==> config.mk <==
export PLATFORM = ihp-sg13g2
export DESIGN_NAME = bcd_countdown_timer
export DESIGN_NICKNAME = d
export VERILOG_FILES = /design/src/rtl/timer_pkg.sv /design/src/rtl/bcd_digit_down.sv /design/src/rtl/bcd_countdown_timer.sv
export SDC_FILE = /design/constraint.sdc
export NUM_CORES = 1
export LEC_CHECK = 0
export BUFFER_PORTS_ARGS = -buffer_cell sg13g2_buf_2
export CORE_MARGIN = 25
export CORE_UTILIZATION = 30
export DETAILED_ROUTE_END_ITERATION = 10
export GPL_TIMING_DRIVEN = 1
export SYNTH_ARGS = -nofsm -noshare
export SYNTH_HDL_FRONTEND = slang
export SYNTH_SLANG_ARGS = --single-unit
==> constraint.sdc <==
create_clock -name clk -period 1.9 [get_ports clk]
set_clock_uncertainty 0.1 [all_clocks]
set_input_delay 0.095 -clock clk [delete_from_list [all_inputs] [get_ports clk]]
set_output_delay 0.095 -clock clk [all_outputs]
set_load 0.05 [all_outputs]
==> src/rtl/timer_pkg.sv <==
// timer_pkg
// Shared types and constants for the mm:ss BCD countdown timer.
//   timer_state_t : controller states (IDLE, RUN, PAUSE, DONE)
//   bcd_t         : one 4-bit BCD digit
//   BCD_MAX       : largest BCD digit value, wrap value for units and minutes
//   SEC_TENS_MAX  : wrap value for the seconds-tens digit
package timer_pkg;

  typedef enum logic [1:0] {
    IDLE  = 2'd0,
    RUN   = 2'd1,
    PAUSE = 2'd2,
    DONE  = 2'd3
  } timer_state_t;

  typedef logic [3:0] bcd_t;

  localparam bcd_t BCD_MAX      = 4'd9;
  localparam bcd_t SEC_TENS_MAX = 4'd5;

endpackage

==> src/rtl/bcd_digit_down.sv <==
// bcd_digit_down
// One BCD digit of a down-counter, purely combinational.
// Ports:
//   digit      in  4  current digit value
//   dec_en     in  1  decrement this digit
//   wrap_val   in  4  value loaded when decrementing from 0
//   next_digit out 4  digit value after the (optional) decrement
//   borrow     out 1  high when the digit wrapped, i.e. the next digit up must decrement
module bcd_digit_down
  import timer_pkg::*;
(
  input  logic [3:0] digit,
  input  logic       dec_en,
  input  logic [3:0] wrap_val,
  output logic [3:0] next_digit,
  output logic       borrow
);

  // Decrement with wrap; the borrow only fires when this digit actually decremented from 0.
  always_comb begin
    next_digit = digit;
    borrow     = 1'b0;
    if (dec_en) begin
      if (digit == 4'd0) begin
        next_digit = wrap_val;
        borrow     = 1'b1;
      end else begin
        next_digit = digit - 4'd1;
      end
    end
  end

endmodule

==> src/rtl/bcd_countdown_timer.sv <==
// bcd_countdown_timer
// Keypad entry plus mm:ss BCD countdown feeding the 7-segment decoder.
// Digits are shifted in while idle; the value counts down once every TICKS_PER_SEC
// tick pulses while running and stops in DONE at 0:00.
// Parameters:
//   TICKS_PER_SEC  tick pulses per decrement (1 = every tick)
// Ports:
//   clk          in  1  system clock, rising edge
//   reset        in  1  asynchronous active-high reset
//   tick         in  1  one-cycle enable pulse from the prescaler
//   digit        in  4  BCD keypad digit
//   digit_valid  in  1  strobe qualifying digit
//   start        in  1  start/resume request
//   stop         in  1  pause request
//   clear        in  1  synchronous clear to 0:00 / IDLE
//   sec_ones     out 4  seconds units
//   sec_tens     out 4  seconds tens
//   mins         out 4  minutes
//   running      out 1  high in RUN
//   done         out 1  high in DONE
// Configuration macro:
//   BCD_TIMER_DIGIT_CHECK_EN  when defined, keypad digits above 9 are ignored
module bcd_countdown_timer
  import timer_pkg::*;
#(
  parameter int TICKS_PER_SEC = 1
) (
  input  logic       clk,
  input  logic       reset,
  input  logic       tick,
  input  logic [3:0] digit,
  input  logic       digit_valid,
  input  logic       start,
  input  logic       stop,
  input  logic       clear,
  output logic [3:0] sec_ones,
  output logic [3:0] sec_tens,
  output logic [3:0] mins,
  output logic       running,
  output logic       done
);

  localparam int CW = (TICKS_PER_SEC > 1) ? $clog2(TICKS_PER_SEC) : 1;
  localparam logic [CW-1:0] CNT_LAST = CW'(TICKS_PER_SEC - 1);

  timer_state_t state, state_next;
  bcd_t         ones_next, tens_next, mins_next;
  logic [CW-1:0] cnt, cnt_next;

  logic dec_en;
  bcd_t ones_dec, tens_dec, mins_dec;
  logic ones_borrow, tens_borrow, mins_borrow;
  logic digit_ok;
  logic value_nonzero;
  logic dec_to_zero;

  // Three chained digit decrementers: units borrow into tens, tens borrow into minutes.
  bcd_digit_down u_ones (
    .digit      (sec_ones),
    .dec_en     (dec_en),
    .wrap_val   (BCD_MAX),
    .next_digit (ones_dec),
    .borrow     (ones_borrow)
  );

  bcd_digit_down u_tens (
    .digit      (sec_tens),
    .dec_en     (ones_borrow),
    .wrap_val   (SEC_TENS_MAX),
    .next_digit (tens_dec),
    .borrow     (tens_borrow)
  );

  bcd_digit_down u_mins (
    .digit      (mins),
    .dec_en     (tens_borrow),
    .wrap_val   (BCD_MAX),
    .next_digit (mins_dec),
    .borrow     (mins_borrow)
  );

`ifdef BCD_TIMER_DIGIT_CHECK_EN
  assign digit_ok = (digit <= BCD_MAX);
`else
  assign digit_ok = 1'b1;
`endif

  assign value_nonzero = (sec_ones != 4'd0) || (sec_tens != 4'd0) || (mins != 4'd0);
  // A minutes borrow would mean underflow past 0:00; treat it as reaching zero so the
  // counter saturates rather than wrapping to 9:59.
  assign dec_to_zero = ((ones_dec == 4'd0) && (tens_dec == 4'd0) && (mins_dec == 4'd0))
                       || mins_borrow;

  // Next-state and next-digit logic. The if/else chain encodes the input priority:
  // clear, then stop, then start, then digit entry or tick.
  always_comb begin
    state_next = state;
    ones_next  = sec_ones;
    tens_next  = sec_tens;
    mins_next  = mins;
    cnt_next   = cnt;
    dec_en     = 1'b0;
    if (clear) begin
      state_next = IDLE;
      ones_next  = 4'd0;
      tens_next  = 4'd0;
      mins_next  = 4'd0;
      cnt_next   = '0;
    end else if (stop) begin
      if (state == RUN) begin
        state_next = PAUSE;
      end
    end else if (start && ((state == IDLE && value_nonzero) || state == PAUSE)) begin
      // A fresh run restarts the prescaler; resuming from PAUSE keeps its count.
      if (state == IDLE) begin
        cnt_next = '0;
      end
      state_next = RUN;
    end else begin
      case (state)
        IDLE: begin
          if (digit_valid && digit_ok) begin
            mins_next = sec_tens;
            tens_next = sec_ones;
            ones_next = digit;
          end
        end
        RUN: begin
          if (tick) begin
            if (cnt == CNT_LAST) begin
              cnt_next = '0;
              dec_en   = 1'b1;
              if (dec_to_zero) begin
                state_next = DONE;
                ones_next  = 4'd0;
                tens_next  = 4'd0;
                mins_next  = 4'd0;
              end else begin
                ones_next = ones_dec;
                tens_next = tens_dec;
                mins_next = mins_dec;
              end
            end else begin
              cnt_next = cnt + 1'b1;
            end
          end
        end
        default: begin
        end
      endcase
    end
  end

  // State, digits, prescaler and the status flags all live in registers; the flags
  // are decoded from the next state so they line up with the digits.
  always_ff @(posedge clk or posedge reset) begin
    if (reset) begin
      state    <= IDLE;
      sec_ones <= 4'd0;
      sec_tens <= 4'd0;
      mins     <= 4'd0;
      cnt      <= '0;
      running  <= 1'b0;
      done     <= 1'b0;
    end else begin
      state    <= state_next;
      sec_ones <= ones_next;
      sec_tens <= tens_next;
      mins     <= mins_next;
      cnt      <= cnt_next;
      running  <= (state_next == RUN);
      done     <= (state_next == DONE);
    end
  end

endmodule

-- Yosys cells after proc, flatten, opt, wreduce, memory -nomap -nowiden
Cells that the tools add are included.
Widths: inputs -> output; s select.
- reduce and logical (&&, ||, !) cells: 23
- eq/ne operators: 10
- $add $sub $neg: 4
- muxes and demuxes: 57
- operators by type and width (cell ; count):
    $mux 4 ; 27
    $logic_not 4->1 ; 6
    $pmux 4 s2 ; 3
    $mux 1 ; 19
    $mux 2 ; 8
    $ne 3x3->1 const B ; 4
    $reduce_bool 4->1 ; 3
    $sub 4x1->4 const B ; 3
    $reduce_bool 3->1 ; 3
    $reduce_and 6->1 ; 1
    $eq 2x1->1 const B ; 2
    $eq 2x2->1 const B ; 2
    $logic_and 1x1->1 ; 4
    $logic_or 1x1->1 ; 4
    $reduce_and 4->1 ; 1
    $logic_not 2->1 ; 1
    $ne 2x1->1 const B ; 1
    $ne 2x2->1 const B ; 1
    $add 1x1->1 const B ; 1
- bits of input ports: 11
- register bits after elaboration: 17
- output and inout port bits: 14
- word-level logic and storage cells: 101

-- Longest topological paths before layout
Gate-level depths: netlist (run 1).
- depth after elaboration: 23
- gate-level depth with buffers: 8
- gate-level depth less buffers: 6

-- Modules after synthesis
Synthesis (run 1) repeated with hierarchy kept, for this count alone.
- cell total of the unflattened synthesis: 167
- area, all modules: 2400.4 sq um
- by module, submodules not included (module ; area an instance (sq um) ; cells an instance ; sequential area each (sq um) ; instances):
    bcd_countdown_timer ; 1915.9 ; 122 ; 783.8 ; 1
    bcd_digit_down ; 161.5 ; 15 ; 0.0 ; 3

-- Least setup slack after synthesis (run 1)
Ideal clock, no wire load.
- kind: reg-to-reg
- start point: reg sec_ones[3]
- end point: reg sec_tens[1]
- setup slack: 311 ps
- required time: 1681 ps
- stages on the path, launching flop included: 8
- clock period less this slack: 1589 ps
- library setup time: 119 ps
- arrival: 1370 ps
- path buffers: 1
- cells stage by stage: dfrbpq_1 > buf_8 > nor4_2 > nand4_1 > o21ai_1 > o21ai_1 > nor4_1 > a21o_1
- cells in the longest elaborated chain, start to end: 22
- elaborated cells on any way between the ends: 34
- classes of those cells: add/sub (1); eq/ne (1); mux (18); reduce/logical (14)
- ends and longest elaborated chain (element ; RTL line ; source):
    start: declaration ; bcd_countdown_timer.sv:36 ; output logic [3:0] sec_ones,
    start signal: assignment ; bcd_countdown_timer.sv:167 ; sec_ones <= ones_next;
    $reduce_bool 4->1 ; bcd_countdown_timer.sv:88 ; assign value_nonzero = (sec_ones != 4'd0) || (sec_tens != 4'd0) || (mins != 4'd0);
    $logic_or 1x1->1 (2 in a row) ; bcd_countdown_timer.sv:88 ;
    $logic_and 1x1->1 ; bcd_countdown_timer.sv:113 ; end else if (start && ((state == IDLE && value_nonzero) || state == PAUSE)) begin
    $logic_or 1x1->1 ; bcd_countdown_timer.sv:113 ;
    $logic_and 1x1->1 ; bcd_countdown_timer.sv:113 ;
    $mux 1 ; bcd_countdown_timer.sv:113 ;
    $mux 1 ; bcd_countdown_timer.sv:109 ; end else if (stop) begin
    $mux 1 ; bcd_countdown_timer.sv:103 ; if (clear) begin
    (+5 left out) ; n/a ;
    $logic_or 1x1->1 ; bcd_countdown_timer.sv:92 ; || mins_borrow;
    $mux 4 ; bcd_countdown_timer.sv:133 ; if (dec_to_zero) begin
    $mux 4 ; bcd_countdown_timer.sv:130 ; if (cnt == CNT_LAST) begin
    $mux 4 ; bcd_countdown_timer.sv:129 ; if (tick) begin
    $pmux 4 s2 ; bcd_countdown_timer.sv:120 ; case (state)
    $mux 4 ; bcd_countdown_timer.sv:113 ;
    $mux 4 ; bcd_countdown_timer.sv:109 ;
    $mux 4 ; bcd_countdown_timer.sv:103 ;
    end signal: assignment ; bcd_countdown_timer.sv:168 ; sec_tens <= tens_next;
    end: declaration ; bcd_countdown_timer.sv:37 ; output logic [3:0] sec_tens,
Several ways; a longest one is shown, not always the timed one. The select of a mux whose other input is x is not followed.
A chain may end at the register's enable or synchronous reset.

-- Worst setup path after layout (run 1)
- start point: reg sec_tens[2]
- end point: reg sec_tens[1]
- cells in the longest elaborated chain, start to end: 22
- elaborated cells on any way between the ends: 34
- classes of those cells: add/sub (1); eq/ne (1); mux (18); reduce/logical (14)
- ends and longest elaborated chain (element ; RTL line):
    $reduce_bool 4->1 ; bcd_countdown_timer.sv:88
    $logic_or 1x1->1 (2 in a row) ; bcd_countdown_timer.sv:88
    $logic_and 1x1->1 ; bcd_countdown_timer.sv:113
    $logic_or 1x1->1 ; bcd_countdown_timer.sv:113
    $logic_and 1x1->1 ; bcd_countdown_timer.sv:113
    $mux 1 ; bcd_countdown_timer.sv:113
    $mux 1 ; bcd_countdown_timer.sv:109
    $mux 1 ; bcd_countdown_timer.sv:103
    (+5 left out) ; n/a
    $logic_or 1x1->1 ; bcd_countdown_timer.sv:92
    $mux 4 ; bcd_countdown_timer.sv:133
    $mux 4 ; bcd_countdown_timer.sv:130
    $mux 4 ; bcd_countdown_timer.sv:129
    $pmux 4 s2 ; bcd_countdown_timer.sv:120
    $mux 4 ; bcd_countdown_timer.sv:113
    $mux 4 ; bcd_countdown_timer.sv:109
    $mux 4 ; bcd_countdown_timer.sv:103
Several ways; a longest one is shown, not always the timed one. The select of a mux whose other input is x is not followed.

==> metrics, run 1 <==
outcome finished clean; Fin. Hold Viols 0; Metal2 Wirelength 2.37 mm; Metal4 Routed Length approximately 140 um; Synth area leaders dfrbpq_1 (39%), o21ai_1 (7.7%), nor2_1 (6.2%); Post-Synthesis Cell Area between 0.002 and 0.0025 mm2; Non-Filler Instances about 180; Metal3 wire len 1.99 mm; CTS sink cnt 16; residual overflow from global routing 0; fin crit period ~1.6 ns; Synth Register Bits 16; # setup viols final 0; critical-path cell list nor3_1 -> nand4_1 -> o21ai_1 -> buf_2 -> o21ai_1 -> nor4_1 -> a21o_1; CP Max Fanout 8; placed cells between 150 and 200; Vias/cell about 6; Pre-antenna DRT Iters 4; reg2reg path depth 7; most frequent cells after synthesis nor2_1 (17), o21ai_1 (17), dfrbpq_1 (16), nand2_1 (15), nor3_1 (13); P&R area growth vs syn 15.1%; Place WS roughly 0.19 ns; P_leak between 200 and 300 nW; CP Data Arrival Time about 1.6 ns; die area 0.0173 mm2; worst hold-check path type in -> async; max-fanout violation count 0; Final Wtd Congestion 0.496; Initial Util 31.1%; final count of pins violating max slew 0; nets@finish around 190; Clock Latency Late Sink roughly 0.18 ns; area occupied by multi-input gates approximately 0.0011 mm2; RSZ-0062 raised after global routing false; Top FF cell, synth dfrbpq_1; CP peak stage delay 0.24 ns; clk root buf buf_4; maxcap violations 0; post-route setup TNS 0 ns; DPL Wire Length about 3.6 mm; PortBufs 24; Seq/Total Area, Yosys ~39%; Internal Pwr Total approximately 0.00064 W; core area ~0.0064 mm2; Total GRT Usage between 3 and 4%; Avg Inst Size Synth around 14 um2; P_sw between 0.00015 and 0.0002 W; most numerous cell on the critical path o21ai_1; antenna-violating nets left 0; clk slew on worst S/H paths around 0.040 ns; post-route clock period utilization approximately 86%; Worst Path Required about 1.9 ns; vias between 1k and 1.5k; WHS roughly 0.027 ns; Synth Instances about 150; Die W between 100 and 150 um; first-pass GRT wire length a little under 7 mm; # resized after CTS 0; Comb pwr share between 20% and 30%; area leader, netlist dfrbpq_1; Max stage delay cell, worst path dfrbpq_1; PD cells about 360 mW/mm2; Total Wirelength approximately 4.5 mm; clock share of power around a fifth; Cell variety after synth 29; worst slew pin tran about 0.25 ns; Reg area roughly 780 um2; WL/cell between 20 and 25 um; switching fraction of total power a little under a quarter; H-tree depth 2; Worst Path Class, Setup reg -> reg; initial drt markers 52; Crit. End Element flip-flop; VDD IR max 4.39 mV; DRC Markers 0; # IOs 25; clk buf depth 2; Ant. Diodes 0; Placement Rows 21; fillcell total between 400 and 500; top cell type's share of synthesized area between 30% and 40%; syn nets about 160; Slew headroom 89.9%; Sequential Power Share between 50% and 60%; CTS tree done; CP startpoint kind flip-flop; Max Clock Freq between 0.6 and 0.7 GHz; largest net degree at the start of global routing 9; n_taps 0; initial antenna violation count 0; Num CTS Buffers 5; Synth Warn # 1; share of layout cells above drive strength 1 roughly 17%; number of global-route vias before repair 1,064; Die Span Y about 130 um; slack of the critical path 0.270 ns
## per-layer routing
layer,GRT usage [%],part of all wire (%)
Metal4,0.105,3.0
Metal2,8.52,53
Metal3,5.80,44
Metal5,0,0
## cells in the final DEF (no fill, tap or decap), drive strengths merged, types with 4 or more instances in the layout
| cell | instances |
|---|---|
| nor3 | 13 |
| nor4 | 4 |
| buf | 42 |
| nand2b | 8 |
| dfrbpq | 16 |
| a21oi | 8 |
| o21ai | 17 |
| nor2 | 17 |
| nand2 | 15 |
| inv | 6 |
| or2 | 6 |
| a22oi | 4 |
| nor2b | 4 |
| nand3 | 5 |
## power by group through the flow
stage / logic [W] / clock network [W] / registers [W]
detailed placement: 0.000173 / 0 / 0.000495
CTS: 0.000175 / 0.000176 / 0.000490
global placement: 0.000173 / 0 / 0.000494
finish: 0.000181 / 0.000169 / 0.000490
global route: 0.000201 / 0.000187 / 0.000492
floorplan: 0.000116 / 0 / 0.000512
## layout make-up
class	instances	share of cell area, %
Multi-Input combinational cell	116	47.1
Sequential cell	16	34.0
Timing Repair Buffer	38	14.3
Clock buffer	5	3.15
Inverter	6	1.42
## state kept, by name, summed over array words and instances, names as in the netlist
register,flops
sec_ones,4
running,1
sec_tens,4
done,1
mins,4
state,2
## kinds of logic (layout without fill, tap and decap cells)
| kind of cell | Yosys count | in the layout | synth area share (%) |
|---|---|---|---|
| mux | 2 | 2 | 1.81 |
| compound gates | 32 | 32 | 15.5 |
| buf+inv | 14 | 49 | 6.61 |
| xor+xnor | 2 | 2 | 1.45 |
| flops | 16 | 16 | 39.1 |
| simple gates | 80 | 80 | 35.5 |
## per-stage QoR
step | area (um2) | utilization (%) | power (W)
floorplan | 2000 | - | 0.000628
detailed placement | 2190 | 34.1 | 0.000667
global placement | 2190 | 34.1 | 0.000667
finish | 2310 | 35.8 | 0.000840
global route | 2310 | 35.8 | 0.000879
CTS | 2280 | 35.4 | 0.000840
## worst paths after layout
check	start	to	slack, ns
min reg2reg	sec_tens[3]	mins[3]	0.23
min in group clk	digit[3]	sec_ones[3]	0.03
max in group asynchronous	reset	mins[0]	1.37
max	sec_tens[2]	sec_tens[1]	0.27
max reg2reg	sec_tens[2]	sec_tens[1]	0.27
min	reset	sec_tens[1]	0.03
## critical path, delay by kind of cell (launching register included)
kind / cells / cell delay (ns)
AND/OR/NAND/NOR: 3 / 0.59
flip-flops: 1 / 0.24
AO/OA/AOI/OAI: 3 / 0.45
buffers and inverters: 1 / 0.14
## what timing repair did
action,in CTS,in global routing
setup buffers,0,3
hold buffers,1,0
hold endpoints to repair,2,0
endpoints found under the setup margin,0,3
Power figures use the tool's default switching activity.
==> inputs of run 2 (changes only) <==
--- a/config.mk
+++ b/config.mk
@@ -6,10 +6,11 @@
 export NUM_CORES = 1
 export LEC_CHECK = 0
 export BUFFER_PORTS_ARGS = -buffer_cell sg13g2_buf_2
-export CORE_MARGIN = 25
+export CORE_MARGIN = 24
 export CORE_UTILIZATION = 30
 export DETAILED_ROUTE_END_ITERATION = 10
 export GPL_TIMING_DRIVEN = 1
+export SKIP_LAST_GASP = 1
 export SYNTH_ARGS = -nofsm -noshare
 export SYNTH_HDL_FRONTEND = slang
 export SYNTH_SLANG_ARGS = --single-unit
==> run 2 against run 1 <==
Combinational power hardly changed. Clock power about the same. Wire length decreased by 1.6%. Via count increased by 2.6%. Highest routed layer unchanged. Register-to-register slack gained 0.03 ns. Total power decreased by 0.12%.
==> metrics, run 2 (synthesized netlist as in run 1, its figures left out) <==
number of global-route vias before repair around 1.1k; worst hold-check path type in -> reg; Final Wtd Congestion around 0.46; worst hold stages 3; Non-Filler Instances 179; PortBufs 24; Crit. End Element flip-flop; reg2reg path depth 7; CP peak stage delay between 0.2 and 0.25 ns; most numerous cell on the critical path o21ai_1; DRC Markers 0; initial drt markers 71; critical-path cell list nor3_1 -> nand4_1 -> o21ai_1 -> buf_1 -> o21ai_1 -> nor4_1 -> a21o_1; Clock Latency Late Sink about 0.18 ns; Slew headroom between 80% and 90%; DPL Wire Length 3.64 mm; Placement Rows 20; r2r setup slk around 0.30 ns; clk slew on worst S/H paths ~0.04 ns; clk buf depth 2; outcome finished clean; # IOs 25; Num CTS Buffers 5; nets@finish around 190; largest net degree at the start of global routing 9; antenna-violating nets left 0; first-pass GRT wire length about 7.3 mm; worst slew pin tran 0.257 ns; CTS sink cnt 16; residual overflow from global routing 0; VDD IR max 2.28 mV; placed cells roughly 170; post-route clock period utilization 84.4%; CP Data Arrival Time 1.57 ns; Post-CTS Setup Inserts 0; Pre-antenna DRT Iters 6; CTS tree done; Fin. Hold Viols 0; P&R area growth vs syn 14.3%; RSZ-0062 raised after global routing false; clk root buf buf_4; WL/cell 24.7 um; Initial Util 32.5%; Ant. Diodes 0; initial antenna violation count 0; n_taps 0; fin crit period between 1.5 and 2 ns; Metal4 Routed Length ~230 um; PD cells between 300 and 400 mW/mm2; Vias/cell about 6.2; CP startpoint kind flip-flop; Top Registers mins x4, sec_ones x4, sec_tens x4; max-fanout violation count 0; vias approximately 1.1k; Metal2 Wirelength roughly 2.2 mm; Die Span Y around 130 um; P_leak roughly 250 nW; most common cell after layout, fill and taps aside buf_2; Max stage delay cell, worst path dfrbpq_1; CP Max Fanout 8; Metal3 wire len slightly below 2 mm; final count of pins violating max slew 0; share of layout cells above drive strength 1 between 15 and 20%; Total Wirelength 4.42 mm; H-tree depth 2; Worst Path Class, Setup reg -> reg; Final Power 0.000839 W; Max Clock Freq slightly above 0.6 GHz; Die W between 100 and 150 um; WHS ~0.0081 ns; Worst Path Required roughly 1.9 ns; die area 0.0168 mm2; maxcap violations 0; Total GRT Usage approximately 3.8%; # setup viols final 0; most frequent cells in the layout buf_2 (24), nor2_1 (17), o21ai_1 (17); post-route setup TNS 0 ns; core area 0.00617 mm2
[run 2: path summary, 6_finish.rpt]
kind,start,end
min in group asynchronous,reset,state[0]
min,digit[0],sec_ones[0]
min reg2reg,sec_tens[3],mins[3]
max in group asynchronous,reset,mins[3]
max reg2reg,sec_tens[2],sec_tens[1]
max,sec_tens[2],sec_tens[1]
[run 2: per-stage QoR]
step	utilization, %	setup WS [ns]	area, um2
finish	37.1	0.297	2290
global route	37.1	0.142	2290
CTS	37.1	0.331	2290
detailed placement	35.7	0.343	2200
global placement	35.7	0.400	2200
floorplan	-	0.311	2000
[run 2: where the power goes]
group          total [W]  internal, W  switching (W)
Combinational   0.000178    0.0000643       0.000113
Sequential      0.000490     0.000477      0.0000128
Clock           0.000171    0.0000962      0.0000749
Total           0.000839     0.000638       0.000201
[run 2: worst max-delay path: cells and delay by family, from the launching register on]
kind,cells,cell delay (ns)
AOI/OAI and AO/OA,3,0.41
buffers and inverters,1,0.16
DFF,1,0.24
and+or+nand+nor,3,0.60
[run 2: cell type report]
| class | instances | area (um2) |
|---|---|---|
| fill | 422 | 3880 |
| sequential | 16 | 784 |
| multi-input combinational | 116 | 1090 |
| inverter | 6 | 32.7 |
| timing repair buffer | 36 | 314 |
| clock buffer | 5 | 72.6 |
[run 2: metal layers]
metal,track usage [%],up-vias,part of all wire [%]
Metal4,0.106,0,5.1
Metal1,-,588,-
Metal2,9.44,495,50
Metal5,0,-,0
Metal3,5.96,32,45
[run 2: what timing repair did]
item                                   4_1_cts  5_1_grt
endpoints found under the hold margin        2        0
hold buffers                                 1        0
resized for setup                            0        0
